### config.mk
export PLATFORM = ihp-sg13g2
export DESIGN_NAME = nmcu_mem_arbiter
export DESIGN_NICKNAME = d
export VERILOG_FILES = /design/src/rtl/nmcu_pkg.sv /design/src/rtl/nmcu_rr_arbiter.sv /design/src/rtl/nmcu_mem_arbiter.sv
export SDC_FILE = /design/constraint.sdc
export NUM_CORES = 1
export LEC_CHECK = 0
export CORE_AREA = 25 25 141 144
export CTS_BUF_LIST = sg13g2_buf_4 sg13g2_buf_8
export CTS_CLUSTER_SIZE = 5
export DETAILED_ROUTE_END_ITERATION = 12
export DIE_AREA = 0 0 166 169
export DONT_BUFFER_PORTS = 1
export SETUP_SLACK_MARGIN = 0.1
export SYNTH_ARGS = -nofsm -noshare
export SYNTH_HDL_FRONTEND = slang
export SYNTH_HIERARCHICAL = 1
export SYNTH_SLANG_ARGS = --single-unit
### constraint.sdc
create_clock -name clk -period 2.4 [get_ports clk]
set_clock_uncertainty 0.1 [all_clocks]
set_input_delay 0.24 -clock clk [delete_from_list [all_inputs] [get_ports clk]]
set_output_delay 0.24 -clock clk [all_outputs]
set_load 0.03 [all_outputs]
### src/rtl/nmcu_pkg.sv
`default_nettype none
// ============================================================================
// Module : nmcu_pkg
// Brief  : Shared NMCU types and constants, including the memory-arbiter tag.
// Rev    : 1.0
// ============================================================================
package nmcu_pkg;

    localparam int DATA_WIDTH      = 32;
    localparam int ADDR_WIDTH      = 16;
    localparam int MEM_LATENCY     = 3;
    localparam int MEM_ARB_NUM_REQ = 4;
    localparam int ID_W            = 3;
    localparam int ARB_PERF_CNT_W  = 32;

    typedef struct packed {
        logic                  valid;
        logic                  write_en;
        logic [ADDR_WIDTH-1:0] addr;
        logic [DATA_WIDTH-1:0] wdata;
    } mem_req_t;

    typedef struct packed {
        logic                  valid;
        logic [DATA_WIDTH-1:0] rdata;
    } mem_resp_t;

    typedef struct packed {
        logic            issued;
        logic            is_write;
        logic [ID_W-1:0] id;
    } mem_arb_tag_t;

endpackage
`default_nettype wire

### src/rtl/nmcu_rr_arbiter.sv
`default_nettype none
// ============================================================================
// Module : nmcu_rr_arbiter
// Brief  : Combinational round-robin pick over an eligibility mask + rr_ptr.
// Rev    : 1.0
// ============================================================================
module nmcu_rr_arbiter #(
    parameter  int NUM_REQ = 4,
    localparam int PTR_W   = (NUM_REQ > 1) ? $clog2(NUM_REQ) : 1
) (
    input  logic               clk,
    input  logic               rst_n,
    input  logic [NUM_REQ-1:0] eligible_i,
    output logic [NUM_REQ-1:0] grant_o,
    output logic               grant_valid_o,
    output logic [PTR_W-1:0]   grant_idx_o
);

    localparam logic [PTR_W:0] N_EXT = (PTR_W + 1)'(NUM_REQ);

    logic [PTR_W-1:0] rr_ptr_q, rr_ptr_d;
    logic [PTR_W:0]   cand;
    logic [PTR_W:0]   nxt;
    logic             found;

    // Walk from rr_ptr, wrapping modulo NUM_REQ, and take the first eligible index
    always_comb begin
        found       = 1'b0;
        grant_idx_o = '0;
        cand        = '0;
        for (int off = 0; off < NUM_REQ; off++) begin
            cand = {1'b0, rr_ptr_q} + (PTR_W + 1)'(off);
            if (cand >= N_EXT) begin
                cand = cand - N_EXT;
            end
            if (!found && eligible_i[cand[PTR_W-1:0]]) begin
                found       = 1'b1;
                grant_idx_o = cand[PTR_W-1:0];
            end
        end
    end

    assign grant_valid_o = found;
    assign grant_o       = found ? (NUM_REQ'(1) << grant_idx_o) : '0;

    always_comb begin
        nxt = {1'b0, grant_idx_o} + (PTR_W + 1)'(1);
        if (nxt >= N_EXT) begin
            nxt = '0;
        end
        rr_ptr_d = found ? nxt[PTR_W-1:0] : rr_ptr_q;
    end

    always_ff @(posedge clk or negedge rst_n) begin
        if (!rst_n) begin
            rr_ptr_q <= '0;
        end else begin
            rr_ptr_q <= rr_ptr_d;
        end
    end

endmodule
`default_nettype wire

### src/rtl/nmcu_mem_arbiter.sv
`default_nettype none
// ============================================================================
// Module : nmcu_mem_arbiter
// Brief  : Round-robin memory arbiter with fixed-latency shadow-tag response
//          routing. Define NMCU_MEM_ARB_PERF_EN to build the perf counters.
// Rev    : 1.0
// ============================================================================
module nmcu_mem_arbiter #(
    parameter int NUM_REQ    = nmcu_pkg::MEM_ARB_NUM_REQ,
    parameter int DATA_WIDTH = nmcu_pkg::DATA_WIDTH,
    parameter int ADDR_WIDTH = nmcu_pkg::ADDR_WIDTH,
    parameter int LATENCY    = nmcu_pkg::MEM_LATENCY
) (
    input  logic                                       clk,
    input  logic                                       rst_n,
    input  logic [NUM_REQ-1:0]                         req_valid_i,
    output logic [NUM_REQ-1:0]                         req_ready_o,
    input  logic [NUM_REQ-1:0]                         req_write_i,
    input  logic [NUM_REQ*ADDR_WIDTH-1:0]              req_addr_i,
    input  logic [NUM_REQ*DATA_WIDTH-1:0]              req_wdata_i,
    output logic [NUM_REQ-1:0]                         resp_valid_o,
    output logic [DATA_WIDTH-1:0]                      resp_rdata_o,
    output logic                                       resp_is_write_o,
    output nmcu_pkg::mem_req_t                         mem_req_o,
    input  nmcu_pkg::mem_resp_t                        mem_resp_i,
    output logic                                       err_o,
    output logic [NUM_REQ*nmcu_pkg::ARB_PERF_CNT_W-1:0] perf_grant_cnt_o,
    output logic [nmcu_pkg::ARB_PERF_CNT_W-1:0]        perf_stall_cnt_o
);

    import nmcu_pkg::*;

    localparam int PTR_W = (NUM_REQ > 1) ? $clog2(NUM_REQ) : 1;

    logic [NUM_REQ-1:0] eligible;
    logic [NUM_REQ-1:0] grant;
    logic               grant_valid;
    logic [PTR_W-1:0]   grant_idx;
    logic               rd_blk;

    mem_arb_tag_t tag_q [LATENCY+1];
    mem_arb_tag_t tag_d;

    logic            wr_exp, rd_exp, exp_any, hit;
    logic [ID_W-1:0] exp_id;
    logic            err_q, err_d;

    // A write issued now would ack in the same cycle as the read issued LATENCY cycles ago
    assign rd_blk   = tag_q[LATENCY-1].issued & ~tag_q[LATENCY-1].is_write;
    assign eligible = req_valid_i & ~(req_write_i & {NUM_REQ{rd_blk}});

    nmcu_rr_arbiter #(
        .NUM_REQ (NUM_REQ)
    ) u_rr (
        .clk           (clk),
        .rst_n         (rst_n),
        .eligible_i    (eligible),
        .grant_o       (grant),
        .grant_valid_o (grant_valid),
        .grant_idx_o   (grant_idx)
    );

    assign req_ready_o = grant;

    always_comb begin
        mem_req_o = '0;
        if (grant_valid) begin
            mem_req_o.valid    = 1'b1;
            mem_req_o.write_en = req_write_i[grant_idx];
            mem_req_o.addr     = req_addr_i[grant_idx*ADDR_WIDTH +: ADDR_WIDTH];
            mem_req_o.wdata    = req_wdata_i[grant_idx*DATA_WIDTH +: DATA_WIDTH];
        end
    end

    always_comb begin
        tag_d          = '0;
        tag_d.issued   = grant_valid;
        tag_d.is_write = grant_valid & req_write_i[grant_idx];
        tag_d.id       = grant_valid ? ID_W'(grant_idx) : '0;
    end

    always_ff @(posedge clk or negedge rst_n) begin
        if (!rst_n) begin
            for (int k = 0; k <= LATENCY; k++) begin
                tag_q[k] <= '0;
            end
        end else begin
            tag_q[0] <= tag_d;
            for (int k = 1; k <= LATENCY; k++) begin
                tag_q[k] <= tag_q[k-1];
            end
        end
    end

    // Write acks surface at stage 0, read data at stage LATENCY; never both at once
    assign wr_exp  = tag_q[0].issued & tag_q[0].is_write;
    assign rd_exp  = tag_q[LATENCY].issued & ~tag_q[LATENCY].is_write;
    assign exp_any = wr_exp | rd_exp;
    assign exp_id  = wr_exp ? tag_q[0].id : tag_q[LATENCY].id;
    assign hit     = mem_resp_i.valid & exp_any;

    assign resp_valid_o    = hit ? (NUM_REQ'(1) << exp_id) : '0;
    assign resp_is_write_o = hit & wr_exp;
    assign resp_rdata_o    = (hit & ~wr_exp) ? mem_resp_i.rdata : '0;

    assign err_d = err_q | (mem_resp_i.valid ^ exp_any);

    always_ff @(posedge clk or negedge rst_n) begin
        if (!rst_n) begin
            err_q <= 1'b0;
        end else begin
            err_q <= err_d;
        end
    end

    assign err_o = err_q;

`ifdef NMCU_MEM_ARB_PERF_EN
    logic [ARB_PERF_CNT_W-1:0] stall_q;

    generate
        for (genvar g = 0; g < NUM_REQ; g++) begin : g_grant_cnt
            logic [ARB_PERF_CNT_W-1:0] cnt_q;
            always_ff @(posedge clk or negedge rst_n) begin
                if (!rst_n) begin
                    cnt_q <= '0;
                end else if (grant[g] && (cnt_q != '1)) begin
                    cnt_q <= cnt_q + ARB_PERF_CNT_W'(1);
                end
            end
            assign perf_grant_cnt_o[g*ARB_PERF_CNT_W +: ARB_PERF_CNT_W] = cnt_q;
        end
    endgenerate

    always_ff @(posedge clk or negedge rst_n) begin
        if (!rst_n) begin
            stall_q <= '0;
        end else if ((|req_valid_i) && !grant_valid && (stall_q != '1)) begin
            stall_q <= stall_q + ARB_PERF_CNT_W'(1);
        end
    end

    assign perf_stall_cnt_o = stall_q;
`else
    assign perf_grant_cnt_o = '0;
    assign perf_stall_cnt_o = '0;
`endif

endmodule
`default_nettype wire

**Word level (Yosys, flattened, before mapping)**

Index checks and enable logic that the tools add are counted.

- Register bits after elaboration: 19
- Output and inout port bits: 252
- Word-level logic and storage cells: 87

- Add/subtract/negate cells: 8
- Magnitude comparators: 10
- Shifts and indexed selects: 4
- Muxes and demuxes: 29
- Bitwise logic cells: 16
- Reductions and logical operators: 6

Operators by type and width:

| cell | count |
|---|---|
| $shiftx A128 B8 Y32 | 1 |
| $shiftx A64 B7 Y16 | 1 |
| $mux W50 | 1 |
| $mux W32 | 1 |
| $mux W2 | 11 |
| $lt A2 B3 Y1 const B | 5 |
| $ge A3 B3 Y1 const B | 4 |
| $bmux W1 S2 | 5 |
| $mux W1 | 9 |
| $and A4 B4 Y4 | 2 |
| $mux W4 | 2 |
| $shl A1 B2 Y4 const A | 2 |
| $sub A2 B1 Y2 const B | 4 |
| $and A1 B1 Y1 | 7 |
| $add A2 B1 Y3 const B | 2 |
| $add A2 B2 Y3 const B | 2 |
| $not A4 Y4 | 1 |
| $ge A2 B3 Y1 const B | 1 |
| $logic_and A1 B1 Y1 | 3 |
| $logic_not A1 Y1 | 3 |
| $not A1 Y1 | 3 |
| $or A1 B1 Y1 | 2 |
| $xor A1 B1 Y1 | 1 |

**Longest topological paths before layout**

Gate-level depths: netlist (run 1).

- Word-level depth: 20
- Mapped depth: 11

**Cells and area by module**

Netlist (run 1), hierarchy kept.

Modules (own cells, without submodules):

| module | instances | cells an instance | area each (um^2) | sequential area each (um^2) |
|---|---|---|---|---|
| nmcu_mem_arbiter | 1 | 365 | 5383.3 | 832.8 |
| nmcu_rr_arbiter | 1 | 40 | 471.7 | 98.0 |

**Least setup slack after synthesis (run 1)**

No wires, ideal clock.

- Path kind: reg-to-output
- From: register tag_q[9] (netlist bit)
- To: output port mem_req_o[48] (netlist bit)
- Arrival: 1444 ps
- Setup slack: 616 ps
- Stages on the path, launching flop included: 11
- Buffers on the path: 3
- Cells stage by stage: dfrbpq_1 -> nor2b_1 -> a21oi_1 -> nand2b_1 -> nand3_1 -> a21oi_1 -> buf_8 -> buf_16 -> mux4_1 -> and2_1 -> buf_1

RTL lines:

| what | RTL line | text |
|---|---|---|
| from (decl) | nmcu_mem_arbiter.sv:41 | `mem_arb_tag_t tag_q [LATENCY+1];` |
| from (signal, indexed assignment) | nmcu_mem_arbiter.sv:90 | `tag_q[k] <= tag_q[k-1];` |
| to (decl) | nmcu_mem_arbiter.sv:24 | `output nmcu_pkg::mem_req_t mem_req_o,` |

==> results of run 1 <==
-- state kept, by name, indices dropped and copies added (netlist names) --
register / count
err_o: 1
tag_q: 16
u_rr/rr_ptr_q: 2
-- how the worst max path moves through the flow --
| stage | start | to | slack [ns] | cells past startpoint |
|---|---|---|---|---|
| finish | tag_q[9] | mem_req_o[36] | 0.20 | 10 |
| detailed placement | tag_q[9] | mem_req_o[36] | 0.13 | 10 |
| CTS | tag_q[9] | mem_req_o[0] | 0.10 | 12 |
| floorplan | tag_q[9] | mem_req_o[48] | 0.62 | 10 |
| global route | tag_q[9] | mem_req_o[0] | 0.08 | 12 |
| global placement | tag_q[9] | mem_req_o[30] | 0.22 | 10 |
-- cell usage in the layout (no fill, tap or decap) --
cell type,instances
inv_1,9
nand3b_1,4
nand2b_1,3
a21oi_1,10
a21o_1,3
mux2_1,1
buf_2,4
buf_1,23
and3_1,1
nand3_1,5
nor2b_2,2
and2_1,73
dfrbpq_1,19
nor3_1,1
buf_8,9
or4_1,1
and2_2,12
buf_4,7
mux4_1,49
tielo,160
buf_16,1
a21oi_2,5
nand2_1,3
nor2_1,5
or3_1,1
inv_4,1
nand2b_2,2
a22oi_1,1
o21ai_1,6
or3_2,2
-- repair_timing --
| item | 4_1_cts | 5_1_grt |
|---|---|---|
| setup endpoints to repair | 20 | 26 |
| pin swaps | 0 | 6 |
| gates resized for setup | 7 | 18 |
| setup buffers | 0 | 8 |
-- stage by stage --
step | instance area, sq um | setup slack [ns] | hold WS [ns] | total power, mW
final | 5973 | 0.1963 | 0.05737 | 3.508
after global routing | 5973 | 0.08495 | 0.05252 | 3.662
after CTS | 5844 | 0.1013 | 0.06300 | 3.422
after detailed placement | 5730 | 0.1251 | 0.08422 | 3.254
after global placement | 5730 | 0.2224 | 0.08577 | 3.236
after floorplan | 7009 | 0.6155 | 0.08358 | 3.099
-- power breakdown --
| group | internal [mW] | switching [mW] |
|---|---|---|
| Clock | 0.0776 | 0.0647 |
| Combinational | 1.27 | 1.46 |
| Sequential | 0.581 | 0.0550 |
-- cell type report --
class | instances | area (sq um)
Clock buffer | 5 | 72.58
Inverter | 9 | 54.43
Tie cell | 160 | 1161
Clock inverter | 1 | 5.443
Fill cell | 786 | 7526
Multi-Input combinational cell | 190 | 3259
Timing Repair Buffer | 39 | 489.9
Sequential cell | 19 | 930.8
-- kinds of logic after synthesis --
group	count (synthesis)	synth area share
buffers and inverters	195	0.2922
DFF	19	0.1590
other	1	0.001240
AOI/OAI and AO/OA	25	0.04090
and+or+nand+nor	115	0.1847
muxes	50	0.3220
-- layer usage --
metal	track usage	vias to the layer above	wire length, um
Metal1	-	1161	-
Metal2	0.2489	1139	12180
Metal3	0.1583	72	9956
Metal4	0.002566	4	570
Metal5	0.001607	-	91
-- worst register-to-register path: stages (launching register included) --
cell      delay, ns
dfrbpq_1       0.18
nor2b_2        0.17
a21oi_2        0.11
nand2b_1       0.10
nand3_1        0.14
a21oi_2        0.13
buf_8          0.10
buf_2          0.20
mux4_1         0.28
and2_1         0.16
-- cells in the mapped netlist (all sizes together) --
| cell | count |
|---|---|
| inv | 9 |
| or4 | 1 |
| tielo | 1 |
| dfrbpq | 19 |
| and3 | 1 |
| nor3 | 1 |
| a21oi | 15 |
| a21o | 3 |
| nor2b | 2 |
| mux2 | 1 |
| nand2b | 5 |
| nand3 | 5 |
| o21ai | 6 |
| and2 | 85 |
| nand2 | 3 |
| buf | 186 |
| nor2 | 5 |
| mux4 | 49 |
| nand3b | 4 |
| or3 | 3 |
| a22oi | 1 |
==> results.ini, run 1 <==
[timing]
slew-limit-headroom = 0.7905
final.min_clock_period_ns = 2.204
tightestPinTransition_ns = 0.5254
rsz0062_at_grt = yes
setup-tns-final_ns = 0
final_min_period_over_clock_period = 0.9182
setup-violations-final = 0
slew_violations = 0
drv_fanout = 0
max_freq_ghz = 0.4538
final_hold_viol_count = 0

[logic_synthesis]
synth-warning-count = 4
post_synth_instance_area_sq_um = 5855
post-synth-top-area-fraction = 0.3189
synth_seq_area_share = 0.1590
synth.lib_cells_used.distinct = 29
postSynthRegisterBits = 19
post_synth.cell_area_avg_sq_um = 14.46
netlist.top_cell.by_area = mux4_1
ys_top_cells_by_area = mux4_1 32%, buf_1 21%, dfrbpq_1 16%, and2_1 13%, buf_16 3.9%
syn-instance-count = 405

[worst_setup_path]
setup.reg_to_reg.worst_slack_ns = 0.60
cp_num_buf_inv = 3
worstSetupStartpointType = register
worstPathRequired_ns = 2.06
critical-path-top-delay-family = simple AND/OR/NAND/NOR gates
peak_fanout_along_the_critical_path = 8
critical_path.reg2reg.startpoint = tag_q[9]
timing.critical_path.arrival_ns = 1.86
worst_stage_delay_on_the_critical_path_ns = 0.23
crit_path_top_delay_cell = mux4_1
type_of_the_worst_setup_path = reg2out
endpoint_kind = output pin
worstReg2RegEnd = tag_q[18]
critical_path.cell_chain = nor2b_2 -> a21oi_2 -> nand2b_1 -> nand3_1 -> a21oi_2 -> buf_8 -> buf_2 -> buf_8 -> mux4_1 -> and2_1
reg2reg_depth = 9

[placement]
io_buffers = 0
gp_routability_congestion = 0.7094
place.detailed.hpwl_um = 21440
dp.cells = 409

[die]
count_of_boundary_i_o_pins = 487
die_h_um = 169
die_w_um = 166
num_tap_cells = 0
floorplan.initialDensity = 0.4337
rows = 31
coreArea_sq_um = 13500
dieArea_sq_um = 28050

[pwr]
ir_drop_uv = 5113
powerDensity_nw_per_um2 = 587.3
leakagePower_nw = 506.6

[global_routing]
grt_use_total = 0.1001
initial_antenna_violation_count = 0
global_route_wire_length_before_repair_um = 29090
grt_pass1_vias = 2488
grt_overflow_total = 0
grt_start_max_net_pins = 20

[drt]
detail_route.wl_per_cell_um = 53.88
post_detailed_route_drc_marker_count = 0
firstDrtPassIters = 4
ant_nets = 0
drt-total-wl_um = 22790
drt_first_iter_violations = 134
route.detailed.vias_per_inst = 5.617
routed-via-count = 2376

[layout]
share_of_layout_cells_above_drive_strength_1 = 0.1064
fin_nets = 659
layoutNonFillerInstCount = 423
antenna_cells = 0
syn2layout_area_growth_pct = 2.014
final_util = 0.4425

[run]
max_cap_violations = 0

[min_path]
timing.hold.worst.class = in2async

[clocking]
cts_tree = built
root_buffer = buf_4
cts_inserted_buffers = 5
cts_max_path_buffers = 2
cts.clk_slew.worst_paths_ns = 0.04
post_cts_hold_buffer_count = 0
cts-htree-levels = 2
clock_sink_count = 19
clk_latency_ns = 0.18

[outcome]
run_status = completed

(Power assumes the default switching activity.)
==> run 2: changes to the inputs <==
--- a/config.mk
+++ b/config.mk
@@ -6,11 +6,12 @@
 export NUM_CORES = 1
 export LEC_CHECK = 0
 export CORE_AREA = 25 25 141 144
-export CTS_BUF_LIST = sg13g2_buf_4 sg13g2_buf_8
+export CTS_BUF_LIST = sg13g2_buf_8
 export CTS_CLUSTER_SIZE = 5
 export DETAILED_ROUTE_END_ITERATION = 12
 export DIE_AREA = 0 0 166 169
 export DONT_BUFFER_PORTS = 1
+export HOLD_SLACK_MARGIN = 0.12
 export SETUP_SLACK_MARGIN = 0.1
 export SYNTH_ARGS = -nofsm -noshare
 export SYNTH_HDL_FRONTEND = slang
==> run 2 against run 1 <==
  * Die area is the same
  * Largest power group unchanged
  * Setup slack improved by 0.0058 ns
  * Via count up 1.2%
  * Critical endpoint is now mem_req_o[5]
  * Global-route usage increased by 0.059 points
  * Clock power is 64% higher
  * Critical path type unchanged
  * Cell count rose by 2.4%
==> results.ini, run 2 (synthesis gave the netlist of run 1 again) <==
[outcome]
run_status = completed

[die]
floorplan.initialDensity = 0.4337  ; unchanged
num_tap_cells = 0  ; unchanged
dieArea_sq_um = 28050  ; unchanged
die_w_um = 166  ; unchanged
die_h_um = 169  ; unchanged
count_of_boundary_i_o_pins = 487  ; unchanged
coreArea_sq_um = 13500  ; unchanged
rows = 31  ; unchanged

[layout]
share_of_layout_cells_above_drive_strength_1 = 0.09469  ; -0.01169
regMostFlops = tag_q
syn2layout_area_growth_pct = 4.772
flip_flop_count_of_the_largest_register_all_copies_and_words_added = 16  ; unchanged
filler_cell_count = 775  ; -1.4%
layoutNonFillerInstCount = 433  ; +2.4%
fin_nets = 669  ; +1.5%
layout.cells.most_common_list = 160 x tielo, 77 x and2_1, 49 x mux4_1
layout.cells.most_common = tielo
antenna_cells = 0  ; unchanged
final_util = 0.4544  ; +0.01196
layout.cell_area.non_filler_sq_um = 6134  ; +2.7%

[placement]
placed_cell_area_sq_um = 5730  ; unchanged
io_buffers = 0  ; unchanged
dp.cells = 409  ; unchanged
place.detailed.hpwl_um = 21440  ; unchanged
pre_cts_slack_ns = 0.1251  ; unchanged
gp_routability_congestion = 0.7094  ; unchanged

[pwr]
power_frac_clock = 0.065  ; +0.024
ir_drop_uv = 5040  ; -1.4%
power_mw = 3.623  ; +3.3%
sw_frac_of_total = 0.4413  ; -0.009311
seq_power_share = 0.176  ; -0.005
combinationalPowerShare = 0.759  ; -0.019
internal_power_mw = 2.023  ; +5.0%
switchingPower_mw = 1.599  ; +1.1%
leakagePower_nw = 500.5  ; -1.2%
powerDensity_nw_per_um2 = 590.5  ; +0.55%

[clocking]
cts_max_path_buffers = 2  ; unchanged
cts_tree = built
cts-htree-levels = 2  ; unchanged
clock_sink_count = 19  ; unchanged
cts.clk_slew.worst_paths_ns = 0.03  ; about the same
root_buffer = buf_8
cts_inserted_buffers = 5  ; unchanged
clk_latency_ns = 0.14  ; -0.04 ns

[drt]
ant_nets = 0  ; unchanged
route.detailed.vias_per_inst = 5.552  ; -1.2%
routedLengthmetal2_um = 12520  ; +2.9%
drt_first_iter_violations = 162  ; +21%
detailroute.wirelength.metal3_um = 9995  ; +0.39%
drt-total-wl_um = 22960  ; +0.75%
firstDrtPassIters = 4  ; unchanged
post_detailed_route_drc_marker_count = 0  ; unchanged
routed-via-count = 2404  ; +1.2%
metal4_wirelength_from_detailed_routing_um = 353  ; -38%
detail_route.wl_per_cell_um = 53.03  ; -1.6%

[worst_setup_path]
cp_num_buf_inv = 5  ; +2
type_of_the_worst_setup_path = reg2out
timing.critical_path.from = tag_q[9]
crit_path_top_delay_cell = mux4_1
endpoint_kind = output pin
peak_fanout_along_the_critical_path = 8  ; unchanged
critical_path.cell_chain = nor2b_2 -> a21oi_2 -> nand2b_1 -> nand3_1 -> a21oi_2 -> buf_4 -> buf_8 -> buf_8 -> buf_8 -> buf_8 -> mux4_1 -> and2_1
worstPathRequired_ns = 2.06  ; about the same
worst_stage_delay_on_the_critical_path_ns = 0.22  ; about the same
critical-path-top-delay-family = buffers and inverters
critical_path.reg2reg.startpoint = tag_q[9]
worstSetupStartpointType = register
worst_path_most_repeated_cell = buf_8
timing.critical_path.arrival_ns = 1.86  ; about the same

[timing]
slew_violations = 0  ; unchanged
slew-limit-headroom = 0.7889  ; -0.001566
setup-tns-final_ns = 0  ; unchanged
min_setup_slack_post_route_ns = 0.2022  ; +0.005831 ns
worst_hold_margin_ns = 0.1212  ; +0.06386 ns
drv_fanout = 0  ; unchanged
rsz0062_at_grt = no
max_freq_ghz = 0.4550  ; +0.27%
setup-violations-final = 0  ; unchanged
tightestPinTransition_ns = 0.5293  ; +0.003927 ns
final_hold_viol_count = 0  ; unchanged
final.min_clock_period_ns = 2.198  ; -0.005831 ns
final_min_period_over_clock_period = 0.9158  ; -0.002430

[global_routing]
grt_pass1_vias = 2534  ; +1.8%
global_route_wire_length_before_repair_um = 29380  ; +0.99%
grt_start_max_net_pins = 20  ; unchanged
grt_use_total = 0.1007  ; +0.0005910
initial_antenna_violation_count = 0  ; unchanged
grt_overflow_total = 0  ; unchanged

[run]
max_cap_violations = 0  ; unchanged

[min_path]
timing.hold.worst.start = tag_q[19]
timing.hold.worst.class = reg2reg

==> run 2: routing by layer <==
layer   track usage  vias to the layer above  share of wire
Metal1            -                     1182              -
Metal2       0.2513                     1159           0.55
Metal3       0.1586                       59           0.44
Metal4     0.002566                        4          0.015
Metal5     0.001607                        -         0.0040
==> run 2: path summary, 6_finish.rpt <==
kind,slack (ns),cells after the start,endpoint
setup / recovery,0.20,12,mem_req_o[5]
hold / removal,0.12,0,tag_q[14]
setup reg to reg,0.57,9,tag_q[18]
hold reg to reg,0.12,0,tag_q[14]
max in group asynchronous,1.26,3,tag_q[11]
min in group asynchronous,0.65,2,tag_q[0]
==> run 2: area by class of cell <==
cell class / count / area [sq um] / area share
multi-input cells: 190 / 3251 / 0.5300
clock buffers: 5 / 117.9 / 0.01923
inverters: 9 / 54.43 / 0.008873
clock inverters: 1 / 5.443 / 0.0008873
tie cells: 160 / 1161 / 0.1893
flip-flops and latches: 19 / 930.8 / 0.1517
repair buffers: 49 / 613.3 / 0.09997
==> run 2: what timing repair did <==
item	CTS	global route
hold buffers	9	0
endpoints found under the hold margin	27	0
pin swaps	0	7
gates resized for setup	7	12
setup buffers	0	6
endpoints found under the setup margin	20	25
==> run 2: power groups by stage <==
stage | logic [mW] | registers [mW] | clock network (mW)
floorplan | 2.48 | 0.620 | 0
global placement | 2.60 | 0.635 | 0
detailed placement | 2.62 | 0.637 | 0
CTS | 2.70 | 0.636 | 0.235
global route | 2.88 | 0.651 | 0.248
finish | 2.75 | 0.638 | 0.234
